File: src/rtl/xil_mem_sp_arb.sv
// Round-robin arbiter for two clients sharing one single-port byte-writable
// 512x32 block RAM, plus a sequencer that fills the array with INIT_VALUE.
module xil_mem_sp_arb #(
  parameter bit          CLEAR_ON_RESET = 1'b1,
  parameter logic [31:0] INIT_VALUE     = 32'h0000_0000
) (
  input  logic        clk,
  input  logic        rst_n,
  input  logic        i_a_req,
  input  logic [3:0]  i_a_wen,
  input  logic [8:0]  i_a_adr,
  input  logic [31:0] i_a_wdata,
  output logic        o_a_gnt,
  output logic        o_a_rvalid,
  output logic [31:0] o_a_rdata,
  input  logic        i_b_req,
  input  logic [3:0]  i_b_wen,
  input  logic [8:0]  i_b_adr,
  input  logic [31:0] i_b_wdata,
  output logic        o_b_gnt,
  output logic        o_b_rvalid,
  output logic [31:0] o_b_rdata,
  input  logic        i_clear,
  output logic        o_busy,
  output logic        o_mem_en,
  output logic [3:0]  o_mem_wen,
  output logic [8:0]  o_mem_adr,
  output logic [31:0] o_mem_wdata,
  input  logic [31:0] i_mem_rdata
);

  localparam int unsigned AW = 9;
  localparam int unsigned DW = 32;
  localparam int unsigned BW = 4;
  localparam logic [AW-1:0] LAST_ADR = {AW{1'b1}};

  typedef enum logic {
    ST_CLEAR = 1'b0,
    ST_SERVE = 1'b1
  } state_t;

  localparam state_t RESET_STATE = CLEAR_ON_RESET ? ST_CLEAR : ST_SERVE;

  state_t        state_q, state_d;
  logic [AW-1:0] cnt_q, cnt_d;
  logic          last_b_q, last_b_d;   // 1: B was granted most recently
  logic          a_rvalid_q, a_rvalid_d;
  logic          b_rvalid_q, b_rvalid_d;

  logic          a_gnt_c;
  logic          b_gnt_c;
  logic          mem_en_c;
  logic [BW-1:0] mem_wen_c;
  logic [AW-1:0] mem_adr_c;
  logic [DW-1:0] mem_wdata_c;

  // State, clear counter, round-robin pointer and read-valid flags
  always_ff @(posedge clk or negedge rst_n) begin
    if (!rst_n) begin
      state_q    <= RESET_STATE;
      cnt_q      <= '0;
      last_b_q   <= 1'b1;
      a_rvalid_q <= 1'b0;
      b_rvalid_q <= 1'b0;
    end else begin
      state_q    <= state_d;
      cnt_q      <= cnt_d;
      last_b_q   <= last_b_d;
      a_rvalid_q <= a_rvalid_d;
      b_rvalid_q <= b_rvalid_d;
    end
  end

  // Next state, arbitration and memory port mux
  always_comb begin
    state_d     = state_q;
    cnt_d       = cnt_q;
    last_b_d    = last_b_q;
    a_gnt_c     = 1'b0;
    b_gnt_c     = 1'b0;
    mem_en_c    = 1'b0;
    mem_wen_c   = '0;
    mem_adr_c   = '0;
    mem_wdata_c = '0;

    case (state_q)
      ST_CLEAR: begin
        mem_en_c    = 1'b1;
        mem_wen_c   = {BW{1'b1}};
        mem_adr_c   = cnt_q;
        mem_wdata_c = INIT_VALUE;
        cnt_d       = cnt_q + AW'(1);
        if (cnt_q == LAST_ADR) begin
          state_d = ST_SERVE;
        end
      end
      ST_SERVE: begin
        // A wins unless B is requesting and A was served last
        a_gnt_c = i_a_req & (~i_b_req | last_b_q);
        b_gnt_c = i_b_req & ~a_gnt_c;
        if (a_gnt_c) begin
          mem_en_c    = 1'b1;
          mem_wen_c   = i_a_wen;
          mem_adr_c   = i_a_adr;
          mem_wdata_c = i_a_wdata;
          last_b_d    = 1'b0;
        end else if (b_gnt_c) begin
          mem_en_c    = 1'b1;
          mem_wen_c   = i_b_wen;
          mem_adr_c   = i_b_adr;
          mem_wdata_c = i_b_wdata;
          last_b_d    = 1'b1;
        end
        if (i_clear) begin
          state_d = ST_CLEAR;
          cnt_d   = '0;
        end
      end
      default: begin
        state_d = RESET_STATE;
        cnt_d   = '0;
      end
    endcase

    a_rvalid_d = a_gnt_c & (i_a_wen == '0);
    b_rvalid_d = b_gnt_c & (i_b_wen == '0);
  end

  // Memory-facing and grant outputs are forced idle while reset is held
  assign o_a_gnt     = a_gnt_c & rst_n;
  assign o_b_gnt     = b_gnt_c & rst_n;
  assign o_mem_en    = mem_en_c & rst_n;
  assign o_mem_wen   = rst_n ? mem_wen_c : '0;
  assign o_mem_adr   = rst_n ? mem_adr_c : '0;
  assign o_mem_wdata = rst_n ? mem_wdata_c : '0;

  assign o_a_rvalid  = a_rvalid_q;
  assign o_b_rvalid  = b_rvalid_q;
  assign o_a_rdata   = i_mem_rdata;
  assign o_b_rdata   = i_mem_rdata;
  assign o_busy      = (state_q == ST_CLEAR);

endmodule
File: config.mk
export PLATFORM = ihp-sg13g2
export DESIGN_NAME = xil_mem_sp_arb
export DESIGN_NICKNAME = d
export VERILOG_FILES = /design/src/rtl/xil_mem_sp_arb.sv
export SDC_FILE = /design/constraint.sdc
export NUM_CORES = 1
export LEC_CHECK = 0
export BUFFER_PORTS_ARGS = -buffer_cell sg13g2_buf_2
export CAP_MARGIN = 25
export CORE_MARGIN = 22
export CORE_UTILIZATION = 31
export CTS_CLUSTER_DIAMETER = 120
export DETAILED_ROUTE_END_ITERATION = 7
export PLACE_DENSITY = 0.79
export SYNTH_ARGS = -nofsm -noshare
export SYNTH_HDL_FRONTEND = slang
export SYNTH_SLANG_ARGS = --single-unit
File: constraint.sdc
create_clock -name clk -period 0.9 [get_ports clk]
set_input_delay 0.135 -clock clk [delete_from_list [all_inputs] [get_ports clk]]
set_output_delay 0.135 -clock clk [all_outputs]
set_load 0.005 [all_outputs]
After elaboration in Yosys (flattened, before gate mapping)
Cells that the tools add are included.
{"block": "totals", "regBits": 13, "input_bits": 127, "out_inout_bits": 115, "word_cells": 47}
{"block": "classes", "addsub": 1, "eq_ne": 2, "n_mux": 24, "bitwise_logic": 11, "n_reduce_logical": 4}
{"op": "$mux W32", "count": 3}
{"op": "$pmux W32 S2", "count": 1}
{"op": "$mux W9", "count": 4}
{"op": "$pmux W9 S2", "count": 2}
{"op": "$mux W4", "count": 3}
{"op": "$add A9 B1 Y9 const B", "count": 1}
{"op": "$eq A9 B9 Y1 const B", "count": 1}
{"op": "$logic_not A4 Y1", "count": 2}
{"op": "$mux W1", "count": 8}
{"op": "$pmux W4 S2", "count": 1}
{"op": "$and A1 B1 Y1", "count": 7}
{"op": "$pmux W1 S2", "count": 2}
{"op": "$not A1 Y1", "count": 3}
{"op": "$ne A2 B2 Y1 const B", "count": 1}
{"op": "$reduce_and A2 Y1", "count": 1}
{"op": "$reduce_bool A2 Y1", "count": 1}
{"op": "$or A1 B1 Y1", "count": 1}

Longest topological paths before layout
Gate-level depths: netlist (run 1).
{"block": "logic_depth", "depth_word": 9, "depth_mapped": 6, "ltp_nobuf": 4}

Worst setup path after synthesis (run 1)
OpenSTA, ideal clock, no wires.
{"block": "synth_path", "path_type": "input -> output", "startpoint": "input i_a_req", "endpoint": "output o_mem_wdata[22]", "t_arrival_ps": 767, "setup_slack_ps": -2, "path_stages": 6, "n_path_buf": 2, "cell_sequence": "buf_8 -> nor2b_1 -> nor3_2 -> buf_8 -> a22oi_1 -> inv_1"}
{"block": "synth_via", "elab_chain_cells": 7}
{"item": "from (decl)", "line_no": "9", "source": "input logic i_a_req,"}
{"item": "$and A1 B1 Y1 *", "line_no": "99", "source": "a_gnt_c = i_a_req & (~i_b_req | last_b_q);"}
{"item": "$not A1 Y1", "line_no": "100", "source": "b_gnt_c = i_b_req & ~a_gnt_c;"}
{"item": "$and A1 B1 Y1", "line_no": "100"}
{"item": "$mux W32", "line_no": "107", "source": "end else if (b_gnt_c) begin"}
{"item": "$mux W32 *", "line_no": "101", "source": "if (a_gnt_c) begin"}
{"item": "$pmux W32 S2 *", "line_no": "86", "source": "case (state_q)"}
{"item": "$mux W32 *", "line_no": "135", "source": "assign o_mem_wdata = rst_n ? mem_wdata_c : '0;"}
{"item": "to (decl)", "line_no": "28", "source": "output logic [31:0] o_mem_wdata,"}
Mark *: on every way between the ends. The rest lies on a longest branch, timed or not.

Final worst setup path (run 1)
{"block": "layout_path", "startpoint": "register last_b_q", "endpoint": "output o_mem_wdata[25]"}
{"block": "layout_via", "elab_chain_cells": 8}
{"item": "from (decl)", "line_no": "46", "source": "logic last_b_q, last_b_d;"}
{"item": "from (signal assigned)", "line_no": "68", "source": "last_b_q <= last_b_d;"}
{"item": "$or A1 B1 Y1 *", "line_no": "99"}
{"item": "$and A1 B1 Y1 *", "line_no": "99"}
{"item": "$not A1 Y1", "line_no": "100"}
{"item": "$and A1 B1 Y1", "line_no": "100"}
{"item": "$mux W32", "line_no": "107"}
{"item": "$mux W32 *", "line_no": "101"}
{"item": "$pmux W32 S2 *", "line_no": "86"}
{"item": "$mux W32 *", "line_no": "135"}
Marks and branches as above.

==> results of run 1 <==
==> routing by layer <==
metal	routed length, µm	vias to the layer above	share of wire (%)
Metal4	341	0	3.2
Metal3	5290	51	49
Metal1	-	1057	-
Metal2	5140	951	48
Metal5	0	-	0
==> cell families after synthesis <==
kind of cell	count (synthesis)	synth area share, %
buffers and inverters	115	30.8
AO/OA/AOI/OAI	67	24.2
AND/OR/NAND/NOR	54	18.1
flip-flops	13	22.7
XOR/XNOR	8	4.14
==> layout make-up <==
cell class / count / area [µm²] / area share, %
sequential: 13 / 642 / 15.0
inverter: 36 / 198 / 4.61
clock buffer: 3 / 43.5 / 1.02
clock inverter: 1 / 5.44 / 0.127
timing repair buffer: 199 / 2040 / 47.5
multi-input combinational: 129 / 1360 / 31.7
==> flip-flops by register name (all words and copies together), names as in the netlist <==
register    count
o_b_rvalid      1
cnt_q           9
o_a_rvalid      1
last_b_q        1
state_q         1
==> per-stage QoR <==
stage	utilization, %	setup WS, ns	cells
3_5_place_dp	45.5	-0.127	373
2_1_floorplan	-	0.000171	257
3_3_place_gp	45.5	-0.0909	373
6_report	50.0	-0.226	381
5_1_grt	50.0	-0.289	381
4_1_cts	49.3	-0.220	379
==> cells in the final DEF, fill, tap and decap left out, types with 4 or more instances in the layout <==
cell,netlist,layout
xnor2_1,5,5
nand2_1,24,24
nor3_2,1,4
inv_1,36,36
buf_1,68,25
nand3b_1,9,9
a21oi_2,0,5
a22oi_1,40,40
buf_4,0,5
buf_2,6,155
buf_8,5,16
dfrbpq_1,13,10
a21oi_1,15,10
o21ai_1,12,12
==> where the power goes <==
group	internal [µW]	switching (µW)
registers	1050	68.9
logic	427	413
clock network	126	121
total	1600	603
==> path summary, 6_finish.rpt <==
| path | to | slack (ns) |
|---|---|---|
| setup / recovery | o_mem_wdata[25] | -0.23 |
| hold / removal | state_q | 0.11 |
| setup reg to reg | o_a_rvalid | 0.02 |
| hold reg to reg | state_q | 0.36 |
| max in group asynchronous | o_b_rvalid | 0.24 |
| min in group asynchronous | cnt_q[6] | 0.37 |
==> worst max-delay path: cells and delay by family (launching register included) <==
family	cells	cell delay, ns
AO/OA/AOI/OAI	1	0.06
buffers and inverters	4	0.32
flip-flops	1	0.20
AND/OR/NAND/NOR	2	0.23
==> what timing repair did <==
action,CTS,global route
resized for setup,38,9
setup buffers,2,2
pin swaps,22,10
setup endpoints to repair,51,54
==> results.yml, run 1 <==
clock_tree:
  tritoncts: "done"
  path_clk_slew_ns: 0.05
  worstSkewPairLatency_ns: 0.17
  hold_buffers: 0
  cts-root-buf: "buf_4"
  cts_sinks: 13
  h-tree-depth: 1
  cts_buffers: 3
  cts_max_path_buffers: 2
place:
  portBuffers: 145
  place.gp.congestion: 0.660
  dpl_cell_area_mm2: 0.00391
  place_hpwl_um: 9300
timing:
  tightest_slew_ns: 0.223
  fin_crit_sh_pct: 125
  min_period_ns: 1.13
  hold_viol: 0
  slew_headroom_pct: 91.1
  fin_skew_ns: 0.000543
  fin_ws_ns: -0.226
  final-max-slew-violation-count: 0
  final.setup.tns_ns: -8.99
  rsz0062_at_grt: "yes"
  drv_fanout: 0
  hold_slack_ns: 0.109
  setup_viol: 48
  fmax_mhz: 888
logic_synthesis:
  synth_common_cells: "68 x buf_1, 40 x a22oi_1, 36 x inv_1, 24 x nand2_1, 15 x a21oi_1"
  yosys.cell_count.top_type: "buf_1"
  synth.avg_cell_area_um2: 10.9
  yosysSeqAreaShare_pct: 22.7
  yosysTopAreaCellShare_pct: 22.7
  synth_top_flop_cell: "dfrbpq_1"
  syn_inst: 257
  synth_area_mm2: 0.00280
  yosysUniqueCellTypes: 25
  synth_area_leaders: "dfrbpq_1 23%, buf_1 18%, a22oi_1 15%"
  ys_seq_elements: 13
  synth_top_area_cell: "dfrbpq_1"
  syn_nets: 384
  ys_warn_count: 1
final_layout:
  drive_gt1_share_pct: 51.2
  fin_area_mm2: 0.00429
  final_nets: 509
  diodes: 0
  nFillCells: 514
  area_growth_pct: 53.0
route:
  vias_per_cell: 5.40
  wl_per_cell_um: 28.3
  ant_nets: 0
  drc: 0
  vias: 2059
  dr.pass1.iters: 4
  drt-total-wl_um: 10800
  drt-initial-drc-count: 140
die:
  tap-cell-count: 0
  die_h_um: 139
  initial_core_util_pct: 32.7
  num_rows: 24
  core_area_mm2: 0.00858
  die_w_um: 139
  die_area_mm2: 0.0193
  pin_count: 242
critical_path:
  cp.required_ns: 0.76
  r2r_start: "last_b_q"
  startpoint: "last_b_q"
  crit_path_frequent_cell: "buf_8"
  cpPeakStageDelay_ns: 0.20
  reg2regPathDepth: 6
  worstPathMaxFanout: 7
  start_kind: "flip-flop"
  cp.arrival_ns: 0.99
  crit_type: "reg -> out"
  path_cells: "nand2_2 > and4_2 > buf_8 > buf_8 > a22oi_1 > inv_1 > buf_2"
  cp-end-kind: "output pin"
  crit_slowest_cell: "dfrbpq_2"
grt:
  grt_antenna_before_repair: 0
  grt-ovfl-total: 0
  use_metal4_pct: 0.193
  grt_use_metal3_pct: 11.8
  grt.busiest_layer: "Metal2"
  grt_usage_pct: 7.04
  metal2_usage_pct: 16.8
  grt_pass1_wl_um: 15100
  grt_pass1_vias: 2041
  grt_max_degree: 9
power_and_ir_drop:
  power_leakage_uw: 0.305
  powerDensity_mw_per_mm2: 514
  finalPower_uw: 2200
  ir_worst_vdd_mv: 10.4
outcome:
  violations: "negative setup slack"
  status: "finished, violations left"
worst_hold_path:
  worstHoldStart: "i_clear"
  hold_depth: 2
  hp-class: "in -> reg"
flow_run:
  cap_violations: 0
Power figures use the tool's default switching activity.
==> inputs of run 2 (changes only) <==
--- a/config.mk
+++ b/config.mk
@@ -7,10 +7,13 @@
 export LEC_CHECK = 0
 export BUFFER_PORTS_ARGS = -buffer_cell sg13g2_buf_2
 export CAP_MARGIN = 25
+export CELL_PAD_IN_SITES_DETAIL_PLACEMENT = 1
+export CELL_PAD_IN_SITES_GLOBAL_PLACEMENT = 1
 export CORE_MARGIN = 22
-export CORE_UTILIZATION = 31
+export CORE_UTILIZATION = 19
 export CTS_CLUSTER_DIAMETER = 120
 export DETAILED_ROUTE_END_ITERATION = 7
+export GPL_TIMING_DRIVEN = 0
 export PLACE_DENSITY = 0.79
 export SYNTH_ARGS = -nofsm -noshare
 export SYNTH_HDL_FRONTEND = slang
==> run 2 against run 1 <==
Effect of this change:
- the run still ends with negative setup slack unresolved
- wire length up 52%
- global-route usage up 0.17 points
- non-clock buffer count up 131
==> results.yml, run 2 (synthesized netlist as in run 1, its figures left out) <==
worst_hold_path:
  worstHoldStart: "i_a_req"
  hold_depth: 3
  whs_endpoint: "last_b_q"
  hp-class: "in -> reg"
clock_tree:
  cts_sinks: 13
  path_clk_slew_ns: 0.05
  hold_buffers: 0
  h-tree-depth: 1
  tritoncts: "done"
  cts-root-buf: "buf_4"
  cts_max_path_buffers: 2
  cts_buffers: 3
  worstSkewPairLatency_ns: 0.18
critical_path:
  cpPeakStageDelay_ns: 0.22
  cp-end-kind: "output pin"
  path_buf_inv: 4
  cp.arrival_ns: 1.07
  r2r_start: "cnt_q[3]"
  reg2regPathDepth: 5
  worstPathMaxFanout: 8
  rr_endpoint: "cnt_q[8]"
  reg2reg_setup_slack_ns: -0.03
  crit_type: "reg -> out"
  path_cells: "nand2_2 > and4_1 > buf_8 > buf_16 > buf_16 > a22oi_1 > nand2_1 > buf_2"
  crit_family: "buffers and inverters"
  crit_path_frequent_cell: "buf_16"
  crit_slowest_cell: "dfrbpq_2"
  start_kind: "flip-flop"
  cp.required_ns: 0.76
die:
  core_area_mm2: 0.0142
  die_area_mm2: 0.0274
  die_h_um: 165
  num_rows: 31
  pin_count: 242
  initial_core_util_pct: 19.8
  die_w_um: 165
  tap-cell-count: 0
timing:
  setup_viol: 50
  rsz0062_at_grt: "yes"
  fin_crit_sh_pct: 134
  fmax_mhz: 828
  drv_fanout: 0
  final-max-slew-violation-count: 0
  hold_viol: 0
  fin_ws_ns: -0.307
  tightest_slew_ns: 0.147
  min_period_ns: 1.21
  final.setup.tns_ns: -12.24
  fin_skew_ns: 0.00286
  slew_headroom_pct: 94.1
final_layout:
  top_register: "cnt_q"
  final_nets: 640
  largest_register_ffs: 9
  seqCellArea_um2: 646
  area_growth_pct: 104
  final_cells: 512
  layout_commonest_cell: "buf_2"
  nFillCells: 1116
  multi_input_area_mm2: 0.00135
  fin_area_mm2: 0.00573
  diodes: 0
  final_cell_mix: "217 x buf_2, 83 x buf_1, 40 x a22oi_1"
  drive_gt1_share_pct: 52.3
route:
  vias_per_cell: 4.97
  dr.pass1.iters: 4
  wl_per_cell_um: 31.9
  wl_metal4_um: 176
  ant_nets: 0
  drt-total-wl_um: 16300
  metal2_length_um: 8740
  drt-initial-drc-count: 110
  vias: 2546
  drc: 0
  wl_metal3_um: 7420
place:
  pre_cts_ws_ns: -1.04
  placed_cells: 481
  dpl_cell_area_mm2: 0.00483
  portBuffers: 208
  place_hpwl_um: 13700
  place.gp.congestion: 0.613
grt:
  grt_max_degree: 9
  grt-ovfl-total: 0
  grt_pass1_wl_um: 21300
  grt_antenna_before_repair: 0
  grt_pass1_vias: 2539
  grt_usage_pct: 7.21
flow_run:
  cap_violations: 0
power_and_ir_drop:
  power_leakage_uw: 0.524
  powerDensity_mw_per_mm2: 428
  ir_worst_vdd_mv: 4.78
  finalPower_uw: 2450
outcome:
  status: "finished, violations left"
  violations: "negative setup slack"
-- run 2: changes by cell type in the layout (fill, tap and decap cells not counted), moves of 3 or more --
cell     before  now
a21oi_1      10   15
a21oi_2       5    0
buf_1        25   83
buf_16        1   10
buf_2       155  217
buf_8        16   19
-- run 2: what timing repair did --
| item | CTS | global route |
|---|---|---|
| setup endpoints to repair | 58 | 58 |
| pin swaps | 28 | 22 |
| resized for setup | 72 | 15 |
| setup buffers | 21 | 11 |
-- run 2: worst max-delay path by stage --
stage	startpoint	endpoint	slack [ns]	cells past startpoint
3_3_place_gp	rst_n	o_mem_wdata[22]	-0.51	7
2_1_floorplan	i_a_req	o_mem_wdata[22]	0.0002	6
3_5_place_dp	rst_n	o_mem_wdata[22]	-1.04	10
4_1_cts	last_b_q	o_mem_adr[7]	-0.29	8
6_report	last_b_q	o_mem_adr[7]	-0.31	8
5_1_grt	last_b_q	o_mem_adr[4]	-0.36	8
-- run 2: cell type report --
cell class,instances,area share (%)
Timing Repair Buffer,252,46.6
Multi-Input combinational cell,129,23.5
Buffer,78,14.2
Sequential cell,13,11.3
Inverter,36,3.51
Clock buffer,3,0.760
Clock inverter,1,0.0950
-- run 2: metal layers --
metal	vias to the layer above	track usage (%)	part of all wire [%]
Metal5	-	0	0.0061
Metal4	2	0	1.1
Metal3	41	11.0	45
Metal2	1181	18.7	54
Metal1	1322	-	-
-- run 2: power by group --
| group | switching, µW | total, µW | internal (µW) |
|---|---|---|---|
| clock | 134 | 261 | 127 |
| sequential | 159 | 1220 | 1060 |
| combinational | 424 | 973 | 549 |
-- run 2: metrics by stage --
step	utilization, %	hold slack, ns
after detailed placement	34.1	0.309
after global routing	40.4	0.131
after CTS	39.0	0.134
after global placement	33.3	0.305
final	40.4	0.130
after floorplan	-	0.209
-- run 2: worst register-to-register path: stages (launching register included) --
cell	delay [ns]
dfrbpq_1	0.24
nand3_1	0.14
buf_1	0.12
nor3_2	0.12
xnor2_1	0.11
o21ai_1	0.09
==> inputs of run 3 (changes only) <==
--- a/config.mk
+++ b/config.mk
@@ -5,6 +5,7 @@
 export SDC_FILE = /design/constraint.sdc
 export NUM_CORES = 1
 export LEC_CHECK = 0
+export ABC_AREA = 1
 export BUFFER_PORTS_ARGS = -buffer_cell sg13g2_buf_2
 export CAP_MARGIN = 25
 export CELL_PAD_IN_SITES_DETAIL_PLACEMENT = 1
==> run 3 against run 2 <==
Effect of this change:
- largest power group unchanged
- utilization up 1.1 points
- power down 41%
- the run still ends with negative setup slack unresolved
- clock skew down 0.0023 ns
- largest cell class unchanged
==> results.yml, run 3 <==
route:
  drt-initial-drc-count: 126
  vias_per_cell: 4.70
  wl_per_cell_um: 30.8
  metal2_length_um: 10900
  drt-total-wl_um: 17100
  vias: 2614
  dr.pass1.iters: 4
  ant_nets: 0
  drc: 0
  wl_metal3_um: 5980
  wl_metal4_um: 274
place:
  dpl_cell_area_mm2: 0.00493
  portBuffers: 209
  place.gp.congestion: 0.634
  pre_cts_ws_ns: -0.708
  place_hpwl_um: 14500
  placed_cells: 521
clock_tree:
  cts_sinks: 13
  hold_buffers: 0
  h-tree-depth: 1
  tritoncts: "done"
  cts-root-buf: "buf_4"
  path_clk_slew_ns: 0.05
  worstSkewPairLatency_ns: 0.18
  cts_max_path_buffers: 2
  cts_buffers: 3
grt:
  grt_max_degree: 9
  grt_pass1_wl_um: 23700
  grt_antenna_before_repair: 0
  grt-ovfl-total: 0
  grt_pass1_vias: 2799
  grt_usage_pct: 7.68
die:
  num_rows: 32
  core_area_mm2: 0.0150
  initial_core_util_pct: 19.6
  die_area_mm2: 0.0284
  die_w_um: 168
  pin_count: 242
  die_h_um: 168
  tap-cell-count: 0
timing:
  fin_skew_ns: 0.000592
  fmax_mhz: 747
  slew_headroom_pct: 89.9
  final-max-slew-violation-count: 0
  fin_crit_sh_pct: 149
  fin_ws_ns: -0.439
  rsz0062_at_grt: "yes"
  setup_viol: 50
  tightest_slew_ns: 0.252
  min_period_ns: 1.34
  drv_fanout: 0
  hold_viol: 0
final_layout:
  largest_register_ffs: 9
  area_growth_pct: 112
  final_nets: 684
  fin_area_mm2: 0.00624
  diodes: 0
  nFillCells: 1172
  fin_util_pct: 41.5
  final_cell_mix: "209 x buf_2, 89 x buf_1, 78 x nand2_2"
  seqCellArea_um2: 640
  top_register: "cnt_q"
  multi_input_area_mm2: 0.00193
  drive_gt1_share_pct: 61.2
  layout_commonest_cell: "buf_2"
  final_cells: 556
critical_path:
  cp.arrival_ns: 1.20
  worstPathMaxFanout: 8
  cpPeakStageDelay_ns: 0.20
  path_cells: "a21oi_2 > buf_1 > nor2b_2 > nand2_2 > nor2_2 > buf_8 > buf_16 > buf_16 > nand2_2 > nand2_2 > buf_2"
  crit_path_frequent_cell: "nand2_2"
  crit_type: "reg -> out"
  crit_slowest_cell: "dfrbpq_2"
  cp.required_ns: 0.76
  start_kind: "flip-flop"
  crit_family: "buffers and inverters"
  path_buf_inv: 5
  cp-end-kind: "output pin"
logic_synthesis:
  ys_warn_count: 1
  synth_common_cells: "127 x nand2_1, 68 x buf_1, 24 x a21oi_1, 16 x nor2_1, 13 x dfrbpq_1"
  yosysTopAreaCellShare_pct: 31.3
  yosysSeqAreaShare_pct: 21.7
  syn_inst: 299
  synth_top_flop_cell: "dfrbpq_1"
  yosysUniqueCellTypes: 20
  synth_area_leaders: "nand2_1 31%, dfrbpq_1 22%, buf_1 17%"
  synth_area_mm2: 0.00294
  synth_top_area_cell: "nand2_1"
  synth.avg_cell_area_um2: 9.84
  yosys.cell_count.top_type: "nand2_1"
  syn_nets: 426
  ys_seq_elements: 13
power_and_ir_drop:
  power.internal_uw: 1120
  finalPower_uw: 1440
  sw_frac_of_total_pct: 21.8
  clockPowerShare_pct: 18.0
  power_leakage_uw: 0.554
  p_switching_uw: 313
  ir_worst_vdd_mv: 3.91
  pwr-share-seq_pct: 51.5
  pwr-share-comb_pct: 30.5
  powerDensity_mw_per_mm2: 230
worst_hold_path:
  hp-class: "in -> reg"
outcome:
  status: "finished, violations left"
  violations: "negative setup slack"
flow_run:
  cap_violations: 0
==> run 3: cell types whose count changed after synthesis, sizes merged, moves of 3 or more <==
cell / before / now
inv: 36 / 12
xor2: 3 / 0
buf: 79 / 75
a22oi: 40 / 0
nand4: 2 / 9
nor2: 3 / 18
nor2b: 1 / 7
a21oi: 15 / 25
nand2: 26 / 128
nand3b: 9 / 0
o21ai: 12 / 3
xnor2: 5 / 0
==> run 3: metal layers <==
| layer | GRT usage [%] | part of all wire, % | vias to the layer above |
|---|---|---|---|
| Metal1 | - | - | 1407 |
| Metal2 | 22.6 | 64 | 1181 |
| Metal4 | 0 | 1.6 | 0 |
| Metal3 | 9.71 | 35 | 26 |
| Metal5 | 0 | 0 | - |
==> run 3: through the flow <==
| stage | setup TNS, ns | hold slack (ns) |
|---|---|---|
| 2_1_floorplan | -1.54 | 0.195 |
| 3_3_place_gp | -16.16 | 0.271 |
| 3_5_place_dp | -26.86 | 0.270 |
| 4_1_cts | -17.05 | 0.0860 |
| 5_1_grt | -22.38 | 0.0847 |
| 6_report | -18.78 | 0.0857 |
==> run 3: cell families after synthesis <==
group | count (synthesis) | synth area share (%)
DFF | 13 | 21.7
buffers and inverters | 87 | 24.6
and+or+nand+nor | 171 | 44.9
AOI/OAI and AO/OA | 28 | 8.82
==> run 3: what timing repair did <==
action	CTS	global route
setup buffers	32	19
pin swaps	13	13
endpoints found under the setup margin	50	59
gates resized for setup	94	68
==> run 3: path summary, 6_finish.rpt <==
check / from / end / slack (ns) / cells past startpoint
max: last_b_q / o_mem_wdata[11] / -0.44 / 11
min: i_b_wen[1] / o_b_rvalid / 0.09 / 2
max reg2reg: last_b_q / o_b_rvalid / -0.04 / 8
min reg2reg: cnt_q[7] / cnt_q[7] / 0.32 / 2
max in group asynchronous: rst_n / cnt_q[4] / 0.36 / 2
min in group asynchronous: rst_n / cnt_q[5] / 0.22 / 1
==> run 3: area by class of cell <==
type / instances / area share [%]
Buffer: 75 / 13.2
Clock buffer: 3 / 0.697
Clock inverter: 1 / 0.0872
Inverter: 12 / 1.28
Multi-Input combinational cell: 199 / 30.9
Sequential cell: 13 / 10.3
Timing Repair Buffer: 253 / 43.6
==> run 3: power by group through the flow <==
stage,Sequential [µW],Clock [µW],Combinational [µW]
6_report,740,259,438
5_1_grt,739,274,477
4_1_cts,740,260,433
3_5_place_dp,750,0,402
3_3_place_gp,750,0,384
2_1_floorplan,750,0,100
